===== src/rtl/fetch_queue_unit.sv =====
// Sequential instruction fetch with credit-limited requests, an in-order response FIFO
// feeding decode, and redirect handling that drains stale in-flight responses.
module fetch_queue_unit #(
    parameter int unsigned instructionWidth = 32,
    parameter int unsigned addressSize      = 64,
    parameter int unsigned queueDepth       = 4,
    parameter int unsigned queueIndexWidth  = 2,
    parameter logic [addressSize-1:0] resetVector = 64'h0
) (
    input  logic                        clock_i,
    input  logic                        reset_i,
    input  logic                        enable_i,
    input  logic                        redirect_i,
    input  logic [addressSize-1:0]      redirectAddress_i,
    output logic                        memReq_o,
    input  logic                        memReady_i,
    output logic [addressSize-1:0]      memAddress_o,
    input  logic                        memValid_i,
    input  logic [instructionWidth-1:0] memInstruction_i,
    input  logic                        decodeReady_i,
    output logic [instructionWidth-1:0] instruction_o,
    output logic [addressSize-1:0]      instructionAddress_o,
    output logic                        instructionValid_o
);

    localparam int unsigned CntW = queueIndexWidth + 1;
    localparam int unsigned SumW = queueIndexWidth + 2;
    localparam logic [SumW-1:0]            DepthSum  = SumW'(queueDepth);
    localparam logic [addressSize-1:0]     AlignMask = ~addressSize'(3);
    localparam logic [addressSize-1:0]     PcStep    = addressSize'(4);
    localparam logic [addressSize-1:0]     ResetPc   = resetVector & AlignMask;
    localparam logic [queueIndexWidth-1:0] PtrOne    = queueIndexWidth'(1);

    typedef enum logic {StRun, StDrain} state_e;

    state_e                      r_state;
    logic [addressSize-1:0]      r_fetch_pc;
    logic [addressSize-1:0]      r_resp_pc;
    logic [CntW-1:0]             r_in_flight;
    logic [CntW-1:0]             r_occupancy;
    logic [queueIndexWidth-1:0]  r_rd_ptr;
    logic [queueIndexWidth-1:0]  r_wr_ptr;
    logic [instructionWidth-1:0] r_data [queueDepth];
    logic [addressSize-1:0]      r_addr [queueDepth];

    logic                   w_credit;
    logic                   w_mem_req;
    logic                   w_fire;
    logic                   w_resp;
    logic                   w_enq;
    logic                   w_valid;
    logic                   w_deq;
    logic [CntW-1:0]        w_in_flight_d;
    logic [addressSize-1:0] w_redirect_pc;

    // Queued plus outstanding words never exceed the FIFO, so a response always has a slot
    assign w_credit  = ({1'b0, r_occupancy} + {1'b0, r_in_flight}) < DepthSum;
    assign w_mem_req = !reset_i && (r_state == StRun) && enable_i && !redirect_i && w_credit;
    assign w_fire    = w_mem_req && memReady_i;
    // A response with nothing outstanding is a protocol error and is dropped entirely
    assign w_resp    = memValid_i && (r_in_flight != '0);
    assign w_enq     = w_resp && (r_state == StRun) && !redirect_i;
    assign w_valid   = r_occupancy != '0;
    assign w_deq     = w_valid && decodeReady_i && enable_i;

    assign w_in_flight_d = r_in_flight + CntW'(w_fire) - CntW'(w_resp);
    assign w_redirect_pc = redirectAddress_i & AlignMask;

    assign memReq_o             = w_mem_req;
    assign memAddress_o         = reset_i ? '0 : r_fetch_pc;
    assign instructionValid_o   = w_valid;
    assign instruction_o        = w_valid ? r_data[r_rd_ptr] : '0;
    assign instructionAddress_o = w_valid ? r_addr[r_rd_ptr] : '0;

    always_ff @(posedge clock_i or posedge reset_i) begin
        if (reset_i) begin
            r_state     <= StRun;
            r_fetch_pc  <= ResetPc;
            r_resp_pc   <= ResetPc;
            r_in_flight <= '0;
            r_occupancy <= '0;
            r_rd_ptr    <= '0;
            r_wr_ptr    <= '0;
            for (int i = 0; i < queueDepth; i++) begin
                r_data[i] <= '0;
                r_addr[i] <= '0;
            end
        end else begin
            r_in_flight <= w_in_flight_d;
            if (redirect_i) begin
                r_fetch_pc  <= w_redirect_pc;
                r_resp_pc   <= w_redirect_pc;
                r_occupancy <= '0;
                r_rd_ptr    <= '0;
                r_wr_ptr    <= '0;
                r_state     <= (w_in_flight_d != '0) ? StDrain : StRun;
            end else begin
                if (w_fire) begin
                    r_fetch_pc <= r_fetch_pc + PcStep;
                end
                if (w_enq) begin
                    r_data[r_wr_ptr] <= memInstruction_i;
                    r_addr[r_wr_ptr] <= r_resp_pc;
                    r_wr_ptr         <= r_wr_ptr + PtrOne;
                    r_resp_pc        <= r_resp_pc + PcStep;
                end
                if (w_deq) begin
                    r_rd_ptr <= r_rd_ptr + PtrOne;
                end
                r_occupancy <= r_occupancy + CntW'(w_enq) - CntW'(w_deq);
                if ((r_state == StDrain) && (w_in_flight_d == '0)) begin
                    r_state <= StRun;
                end
            end
        end
    end

endmodule


===== config.mk =====
export PLATFORM = ihp-sg13g2
export DESIGN_NAME = fetch_queue_unit
export DESIGN_NICKNAME = d
export VERILOG_FILES = /design/src/rtl/fetch_queue_unit.sv
export SDC_FILE = /design/constraint.sdc
export NUM_CORES = 1
export LEC_CHECK = 0
export BUFFER_PORTS_ARGS = -buffer_cell sg13g2_buf_2
export CAP_MARGIN = 15
export CORE_MARGIN = 24
export CORE_UTILIZATION = 62
export CTS_CLUSTER_DIAMETER = 60
export CTS_CLUSTER_SIZE = 6
export DETAILED_ROUTE_END_ITERATION = 12
export HOLD_SLACK_MARGIN = 0.06
export PLACE_DENSITY_LB_ADDON = 0.2
export SYNTH_ARGS = -nofsm -noshare
export SYNTH_HDL_FRONTEND = slang
export SYNTH_SLANG_ARGS = --single-unit

===== constraint.sdc =====
create_clock -name clock_i -period 23.8 [get_ports clock_i]
set_input_delay 2.38 -clock clock_i [delete_from_list [all_inputs] [get_ports clock_i]]
set_output_delay 2.38 -clock clock_i [all_outputs]
set_load 0.005 [all_outputs]

==> results.tsv, run 1 <==
metric	value	unit
vdd_drop_max	0.841	mV
min_period	5.51	ns
grt_start_max_net_pins	17	
syn_inst	2236	
cp.arrival	3.13	ns
setup-violations-final	0	
synth_cell_types	39	
start_util	0.629	
port_buffers	258	
grt.overflow.total	0	
hold_viol	0	
routedWlPerCell	36.9	µm
dpl-instance-area	48700	µm²
drive_gt1_frac	0.149	
grt_pass1_wl	146000	µm
vias	18600	
crit_start	reset_i	
power_density	46.6	nW/µm²
synthDominantCellAreaShare	0.530	
cts_buffers	103	
synth_seq_cells	511	
cts_tree	done	
worstReg2RegStart	r_in_flight[1]	
drt_iter0_markers	980	
path_class	input port to primary output	
clk_path_buf_depth	3	
min_path_type	flip-flop to flip-flop	
cts_num_sinks	511	
post_cts_resized	0	
synth.avg_cell_area	21.1	µm²
grt_pass1_vias	19400	
hold_path_end	r_addr[30]	
slew_viol_final	0	
path_clk_slew	0.02	ns
die_w	324	µm
clock_power_share	0.389	
finalClockSkew	0.00731	ns
outcome	complete, but fails checks	
dp.cells	2483	
grt_antenna_before_repair	0	
intPower	2090	µW
switchingPower	422	µW
final_cells	2600	
total_leakage_power	1.77	µW
routed_wl	95900	µm
rsz0062_at_grt	no	
violations	max-fanout violations	
reg2reg_to	r_addr[226]	
drc	0	
num_antenna_cells	0	
dp_hpwl	73200	µm
fmax	0.181	GHz
worstPathRequired	21.42	ns
sw_frac_of_total	0.168	
cp-start-kind	input port	
r2r_setup_slack	20.74	ns
cts_htree_levels	4	
worst_slew_pin_slew	0.582	ns
fin_area	53900	µm²
finalPower	2510	µW
drv_fanout	1	
ios	265	
combPwrFrac	0.083	
viasPerCell	7.14	
ctsHoldBuffers	0	
synth_area	47200	µm²
gp_congestion	0.543	
synth_area_leaders	dfrbpq_1 (53%), mux2_1 (14%), mux4_1 (7.6%), o21ai_1 (2.8%), buf_1 (2.6%)	
fin_crit_sh	0.232	
clk_latency	0.42	ns
worst-r2r-cell-count	9	
die_y	324	µm
yosysWarningCount	1	
relSlewSlack	0.768	
cts_setup_buffers	0	
cp-end-kind	primary output	
dieArea	105000	µm²
final_antenna_net_count	0	
nNetsFinal	2691	
fin_util	0.717	
firstDrtPassIters	4	
grt.total_usage	0.116	
crit_fanout	8	
yosysTopAreaCell	dfrbpq_1	
worstHoldStart	r_addr[30]	
holdPathStages	2	
core	75100	µm²
cts_root_buf	buf_8	
area_growth	14.1	%
synth.yosys.seq_area_share	0.530	
rows	72	
p_seq_frac	0.528	
final.setup.tns	0	ns
nWellTaps	0	
drv_cap	0	
synth_stat cells (all sizes together):
| cell | n |
|---|---|
| a22oi | 30 |
| or4 | 8 |
| tielo | 1 |
| and4 | 19 |
| or2 | 4 |
| nor3 | 24 |
| a221oi | 6 |
| nor4 | 10 |
| inv | 43 |
| mux2 | 363 |
| o21ai | 144 |
| xnor2 | 13 |
| mux4 | 94 |
| dfrbpq | 511 |
| nor2b | 70 |
| nand4 | 53 |
| or3 | 20 |
| buf | 289 |
| nand2 | 140 |
| xor2 | 13 |
| a21o | 21 |
| and2 | 122 |
| a21oi | 36 |
| nand2b | 23 |
| and3 | 18 |
| nand3b | 8 |
| nand3 | 98 |
| nor2 | 55 |
stage by stage:
step / setup WS, ns / hold slack (ns)
finish: 18.29 / 0.284
global route: 18.23 / 0.294
CTS: 18.28 / 0.284
detailed placement: 18.28 / 0.277
global placement: 18.28 / 0.272
floorplan: 12.38 / 0.262
cells by family (layout without fill, tap and decap cells):
logic type / after synthesis / in the layout / synth area share
simple gates: 672 / 672 / 0.132
flops: 511 / 511 / 0.530
mux: 457 / 457 / 0.215
buf+inv: 332 / 693 / 0.0652
compound gates: 237 / 237 / 0.0490
xor+xnor: 26 / 26 / 0.00799
other cells: 1 / 4 / 0.000154
power by group through the flow:
stage | combinational (µW) | sequential (µW) | clock (µW)
floorplan | 170 | 1340 | 0
global placement | 205 | 1330 | 0
detailed placement | 209 | 1330 | 0
CTS | 211 | 1330 | 977
global route | 228 | 1330 | 1010
finish | 209 | 1330 | 977
state kept, by name (all words and copies together), names as in the netlist:
name and flops:
r_addr 248, r_fetch_pc 62, r_wr_ptr 2, r_rd_ptr 2, r_occupancy 3, r_in_flight 3
r_state 1, r_resp_pc 62, r_data 128
per-layer routing:
| metal | up-vias | wire length, µm | global-route usage |
|---|---|---|---|
| Metal5 | - | 34 | 0 |
| Metal1 | 9067 | - | - |
| Metal4 | 4 | 3380 | 0.00179 |
| Metal2 | 8984 | 50200 | 0.288 |
| Metal3 | 510 | 42300 | 0.183 |
cells in the final DEF (no fill, tap or decap), types with 13 or more instances in the layout:
cell type  instances
nand3_1           98
nand4_1           53
xor2_1            13
nand2b_1          23
xnor2_1           13
nor2_1            52
a21oi_1           36
buf_2            258
nor3_1            23
and4_1            18
buf_16           112
or3_1             20
buf_1            275
nor2b_1           70
and3_1            17
nand2_1          139
a22oi_1           30
inv_1             46
a21o_1            21
dfrbpq_1         511
o21ai_1          144
and2_1           122
mux2_1           359
mux4_1            94
worst max-delay path: stages:
cell and delay [ns]:
buf_2 0.14, buf_1 0.26, buf_1 0.20, nor2_1 0.07, buf_2 0.09
layout make-up:
cell class / count / area, µm²
Inverter: 43 / 234
Multi-Input combinational cell: 1392 / 19100
Tie cell: 4 / 29.0
Clock buffer: 113 / 5100
Sequential cell: 511 / 25000
Clock inverter: 4 / 23.6
Timing Repair Buffer: 533 / 4340
Fill cell: 3028 / 21200
how the worst max path moves through the flow:
| stage | to | slack, ns | cells after the start |
|---|---|---|---|
| floorplan | r_addr[100] | 12.38 | 3 |
| global placement | memAddress_o[63] | 18.28 | 5 |
| detailed placement | memAddress_o[63] | 18.28 | 5 |
| CTS | memAddress_o[63] | 18.28 | 5 |
| global route | memAddress_o[62] | 18.23 | 5 |
| finish | memAddress_o[63] | 18.29 | 5 |
(Power assumes the default switching activity.)
==> run 2: changes to the inputs <==
--- a/config.mk
+++ b/config.mk
@@ -5,10 +5,11 @@
 export SDC_FILE = /design/constraint.sdc
 export NUM_CORES = 1
 export LEC_CHECK = 0
+export ABC_AREA = 1
 export BUFFER_PORTS_ARGS = -buffer_cell sg13g2_buf_2
 export CAP_MARGIN = 15
 export CORE_MARGIN = 24
-export CORE_UTILIZATION = 62
+export CORE_UTILIZATION = 59
 export CTS_CLUSTER_DIAMETER = 60
 export CTS_CLUSTER_SIZE = 6
 export DETAILED_ROUTE_END_ITERATION = 12
==> constraint.sdc (replaced) <==
create_clock -name clock_i -period 5.42 [get_ports clock_i]
set_input_delay 0.542 -clock clock_i [delete_from_list [all_inputs] [get_ports clock_i]]
set_output_delay 0.542 -clock clock_i [all_outputs]
set_load 0.005 [all_outputs]
==> results.tsv, run 2 <==
metric	value	unit	change
clk_path_buf_depth	3		unchanged
drv_cap	0		unchanged
hold_slack	0.284	ns	+0.000572 ns
metal3WireLength	47000	µm	+11%
routed_wl	101000	µm	+4.9%
grt_pass1_vias	23200		+20%
power_density	232	nW/µm²	+400%
dieArea	110000	µm²	+4.6%
start_util	0.598		-0.0306
gp_congestion	0.542		-0.35%
total_leakage_power	1.87	µW	+5.4%
hold_viol	0		unchanged
dp_hpwl	76800	µm	+4.9%
dp.cells	3563		+43%
yosysWarningCount	1		unchanged
min_path_type	flip-flop to flip-flop		
cp-end-kind	flip-flop		
holdPathStages	2		unchanged
outcome	complete, but fails checks		
wl_metal4	3140	µm	-7.1%
drt-metal2-wl	50400	µm	+0.43%
ios	265		unchanged
worst_slew_pin_slew	0.770	ns	+0.187 ns
cts_tree	done		
drive_gt1_frac	0.116		-0.0332
worstHoldStart	r_data[78]		
num_antenna_cells	0		unchanged
synth_cell_types	31		-21%
firstDrtPassIters	5		+1
nWellTaps	0		unchanged
synth.yosys.seq_area_share	0.528		-0.00172
r2r_setup_slack	2.25	ns	-18.49 ns
slew_viol_final	0		unchanged
relSlewSlack	0.693		-0.0747
fin_area	55600	µm²	+3.3%
cts_setup_buffers	0		unchanged
dpl-instance-area	50400	µm²	+3.5%
clk_latency	0.33	ns	-0.09 ns
fmax	0.316	GHz	
path_clk_slew	0.02	ns	about the same
layout_commonest_cell	dfrbpq_1		
viasPerCell	6.38		-11%
synthDominantCellAreaShare	0.528		-0.00172
die_w	331	µm	+2.3%
hold_path_end	r_data[78]		
cts_htree_levels	4		unchanged
rsz0062_at_grt	no		
drv_fanout	1		unchanged
nNetsFinal	3772		+40%
grt.overflow.total	0		unchanged
routedWlPerCell	27.3	µm	-26%
cp.arrival	3.36	ns	+0.23 ns
synthTopCellsByCount	dfrbpq_1 (511), o21ai_1 (498), nand2_1 (447), a21oi_1 (315), inv_1 (289)		
synth.avg_cell_area	14.8	µm²	-30%
grt_antenna_before_repair	0		unchanged
path_class	flip-flop to flip-flop		
violations	max-fanout violations		
post_cts_resized	0		unchanged
drc	0		unchanged
cts_num_sinks	511		unchanged
syn_inst	3194		+43%
fin_crit_sh	0.585		
vdd_drop_max	5.55	mV	+560%
final_cells	3681		+42%
crit_fanout	5		-3
yosys.cell_count.top_type	dfrbpq_1		
crit_start	r_fetch_pc[3]		
largest-register	r_addr		
cp-start-kind	flip-flop		
synth_area	47400	µm²	+0.33%
cts_root_buf	buf_16		
ctsHoldBuffers	0		unchanged
area_growth	17.4	%	
finalClockSkew	0.00776	ns	+0.000450 ns
grt_start_max_net_pins	17		unchanged
worstReg2RegStart	r_fetch_pc[3]		
yosysTopAreaCell	dfrbpq_1		
worstPathRequired	5.61	ns	-15.81 ns
final_cell_mix	dfrbpq_1 (511), o21ai_1 (498), nand2_1 (447)		
cts_buffers	104		+0.97%
ys.flop_type	dfrbpq_1		
top_regs	r_addr (248), r_data (128)		
largest_reg_flops	248		unchanged
final.setup.tns	0	ns	unchanged
core	79200	µm²	+5.5%
setup-violations-final	0		unchanged
drt_iter0_markers	1402		+43%
grt.total_usage	0.115		-0.000364
synth_seq_cells	511		unchanged
final_antenna_net_count	0		unchanged
synth_area_leaders	dfrbpq_1 (53%), o21ai_1 (9.5%), nand2_1 (6.8%), a21oi_1 (6.0%), buf_1 (4.0%)		
port_buffers	258		unchanged
vias	23500		+26%
grt_pass1_wl	156000	µm	+6.9%
rows	74		+2.8%
min_period	3.17	ns	
reg2reg_to	r_fetch_pc[56]		
worst-r2r-cell-count	15		+6
die_y	331	µm	+2.3%
==> run 2: layer usage <==
| layer | share of wire | vias up | track usage |
|---|---|---|---|
| Metal1 | - | 11900 | - |
| Metal2 | 0.50 | 11100 | 0.277 |
| Metal3 | 0.47 | 550 | 0.192 |
| Metal4 | 0.031 | 0 | 0.0000382 |
| Metal5 | 0 | - | 0 |
==> run 2: area by class of cell <==
type                    instances  area (µm²)
clock buffers                 115        5170
clock inverters                 3        20.0
fillers                      3622       23600
inverters                     297        1650
multi-input cells            2109       18600
flip-flops and latches        511       25000
tie cells                       4        29.0
repair buffers                642        5130
==> run 2: cells by family after synthesis <==
family | synth area share
AOI/OAI and AO/OA | 0.177
and+or+nand+nor | 0.200
buffers and inverters | 0.0790
other | 0.000153
xor gates and xnor gates | 0.0150
DFF | 0.528
==> run 2: critical path: stages (launching register included) <==
cell and delay (ns):
dfrbpq_1 0.23, nand2_2 0.12, nor3_2 0.16, nand4_1 0.27, nor3_2 0.17, nand4_1 0.28
nor3_2 0.14, nand4_1 0.19, nor3_1 0.21, nand4_1 0.18, nor3_1 0.26, nand3_1 0.33
nor2_1 0.14, nand2_1 0.12, xnor2_1 0.13, o21ai_1 0.11
==> run 2: report_power, final <==
| part | total (µW) | internal [µW] | switching [µW] |
|---|---|---|---|
| registers | 6490 | 6200 | 294 |
| clock network | 4330 | 3050 | 1290 |
| logic | 2070 | 853 | 1220 |
==> run 2: metrics by stage <==
step | utilization | worst slack, ns | total power, µW
final | 0.702 | 2.25 | 12900
after global placement | 0.637 | 2.39 | 8480
after detailed placement | 0.637 | 2.28 | 8560
after global routing | 0.702 | 2.03 | 13400
after floorplan | - | 1.48 | 7770
after CTS | 0.702 | 2.24 | 12900
==> run 2: worst max-delay path by stage <==
stage / endpoint / cells after the start
after global placement: r_data[98] / 11
final: r_fetch_pc[56] / 15
after detailed placement: r_data[99] / 11
after CTS: instructionAddress_o[9] / 13
after global routing: instructionAddress_o[9] / 13
after floorplan: r_fetch_pc[46] / 13
==> run 3: changes to the inputs <==
--- a/config.mk
+++ b/config.mk
@@ -9,7 +9,7 @@
 export BUFFER_PORTS_ARGS = -buffer_cell sg13g2_buf_2
 export CAP_MARGIN = 15
 export CORE_MARGIN = 24
-export CORE_UTILIZATION = 59
+export CORE_UTILIZATION = 54
 export CTS_CLUSTER_DIAMETER = 60
 export CTS_CLUSTER_SIZE = 6
 export DETAILED_ROUTE_END_ITERATION = 12
==> constraint.sdc (replaced) <==
create_clock -name clock_i -period 2.83 [get_ports clock_i]
set_input_delay 0.283 -clock clock_i [delete_from_list [all_inputs] [get_ports clock_i]]
set_output_delay 0.283 -clock clock_i [all_outputs]
set_load 0.005 [all_outputs]
==> results.tsv, run 3 (same netlist as run 2, synthesis figures left out) <==
metric	value	unit	change
crit_fanout	5		unchanged
ctsHoldBuffers	0		unchanged
drc	0		unchanged
firstDrtPassIters	5		unchanged
clk_path_buf_depth	3		unchanged
viasPerCell	6.38		about the same
cts_root_buf	buf_16		
rows	77		+4.1%
core	86200	µm²	+8.8%
reg2reg_to	r_resp_pc[45]		
path_class	flip-flop to flip-flop		
min_period	2.66	ns	-0.514 ns
vias	24000		+2.0%
power_density	442	nW/µm²	+91%
fmax	0.377	GHz	+19%
die_y	344	µm	+3.9%
outcome	complete, but fails checks		
drive_gt1_frac	0.121		+0.00470
path_buf_inv	7		+7
metal3WireLength	50600	µm	+7.7%
nFillCells	4248		+17%
nWellTaps	0		unchanged
routedWlPerCell	28.2	µm	+3.1%
slew_viol_final	0		unchanged
largest_reg_flops	248		unchanged
grt_antenna_before_repair	0		unchanged
num_antenna_cells	0		unchanged
final_cell_mix	dfrbpq_1 (509), o21ai_1 (498), nand2_1 (446)		
cp_slowest_cell	dfrbpq_2		
crit_family	simple AND/OR/NAND/NOR gates		
cts_buffers	105		+0.96%
finalClockSkew	0.00799	ns	+0.000228 ns
min_path_type	input port to flip-flop		
start_util	0.550		-0.0485
cts_tree	done		
worstReg2RegStart	r_resp_pc[2]		
grt.overflow.total	0		unchanged
relSlewSlack	0.739		+0.0464
crit_start	r_resp_pc[2]		
gp_congestion	0.543		+0.33%
setup-violations-final	0		unchanged
dpl-instance-area	50800	µm²	+0.65%
cts_htree_levels	4		unchanged
worst-path-stages	26		+11
slowest_delay	0.20	ns	-0.13 ns
largest-register	r_addr		
drt-metal2-wl	51200	µm	+1.6%
grt_pass1_vias	23800		+2.7%
routed_wl	106000	µm	+5.1%
drv_cap	0		unchanged
cts_num_sinks	511		unchanged
worstHoldStart	redirectAddress_i[14]		
die_w	344	µm	+3.9%
total_leakage_power	2.25	µW	+20%
fin_area	56300	µm²	+1.1%
vdd_drop_max	8.25	mV	+49%
cp-endpoint	r_resp_pc[45]		
area_growth	18.7	%	
path_common_cell	nor2_2		
cp-end-kind	flip-flop		
cp-start-kind	flip-flop		
cp.arrival	2.86	ns	-0.50 ns
finalPower	24900	µW	+93%
r2r_setup_slack	0.17	ns	-2.08 ns
worst-r2r-cell-count	26		+11
worstPathRequired	3.03	ns	-2.58 ns
fin_util	0.653		-0.0497
wl_metal4	3690	µm	+17%
top_regs	r_addr (248), r_data (128)		
path_clk_slew	0.02	ns	about the same
fin_crit_sh	0.938		+0.354
drt_iter0_markers	1334		-4.9%
layout_commonest_cell	dfrbpq_1		
grt.total_usage	0.114		-0.00178
dieArea	119000	µm²	+7.9%
port_buffers	258		unchanged
top_layer_used	Metal5		
grt_pass1_wl	161000	µm	+3.3%
nNetsFinal	3840		+1.8%
worst_slew_pin_slew	0.653	ns	-0.116 ns
setup_slack	0.174	ns	-2.08 ns
violations	max-fanout violations		
hold_viol	0		unchanged
dp_slack	0.0863	ns	-2.19 ns
dp_hpwl	80800	µm	+5.2%
drv_fanout	1		unchanged
grt_start_max_net_pins	17		unchanged
clk_latency	0.34	ns	about the same
ios	265		unchanged
final_antenna_net_count	0		unchanged
==> run 3: worst min-delay path, cell delays in order <==
cell     delay (ns)
buf_2          0.07
nand2_1        0.04
o21ai_1        0.04
==> run 3: layout make-up <==
| cell class | count | area, µm² | area share |
|---|---|---|---|
| Sequential cell | 511 | 25000 | 0.445 |
| Multi-Input combinational cell | 2109 | 18600 | 0.331 |
| Timing Repair Buffer | 709 | 5690 | 0.101 |
| Clock buffer | 115 | 5170 | 0.0919 |
| Inverter | 297 | 1660 | 0.0295 |
| Clock inverter | 8 | 49.0 | 0.000871 |
| Tie cell | 4 | 29.0 | 0.000516 |
==> run 3: worst min-delay path by stage <==
| stage | slack [ns] | end | depth (start not counted) |
|---|---|---|---|
| finish | 0.14 | r_fetch_pc[14] | 3 |
| global route | 0.11 | r_fetch_pc[15] | 3 |
| CTS | 0.09 | r_fetch_pc[15] | 3 |
| detailed placement | 0.28 | r_addr[243] | 2 |
| global placement | 0.27 | r_data[124] | 2 |
| floorplan | 0.27 | r_addr[130] | 2 |
==> run 3: through the flow <==
| stage | TNS [ns] | instances | hold WS, ns |
|---|---|---|---|
| 6_report | 0 | 3753 | 0.140 |
| 2_1_floorplan | 0 | 3197 | 0.266 |
| 5_1_grt | -0.105 | 3753 | 0.106 |
| 4_1_cts | 0 | 3720 | 0.0914 |
| 3_5_place_dp | 0 | 3597 | 0.278 |
| 3_3_place_gp | 0 | 3597 | 0.275 |
==> run 3: power breakdown <==
group          total, µW  switching [µW]  internal, µW
logic               4060            2390          1670
clock network       8360            2520          5840
registers          12400             580         11900
total              24900            5490         19400
==> run 3: timing repair <==
action / 4_1_cts / 5_1_grt
endpoints found under the setup margin: 0 / 30
gates resized for setup: 0 / 6
hold endpoints to repair: 0 / 0
setup buffers: 0 / 33
==> run 3: metal layers <==
metal	GRT usage	vias to the layer above
Metal5	0	-
Metal4	0.00108	10
Metal3	0.196	649
Metal2	0.263	11300
Metal1	-	12000
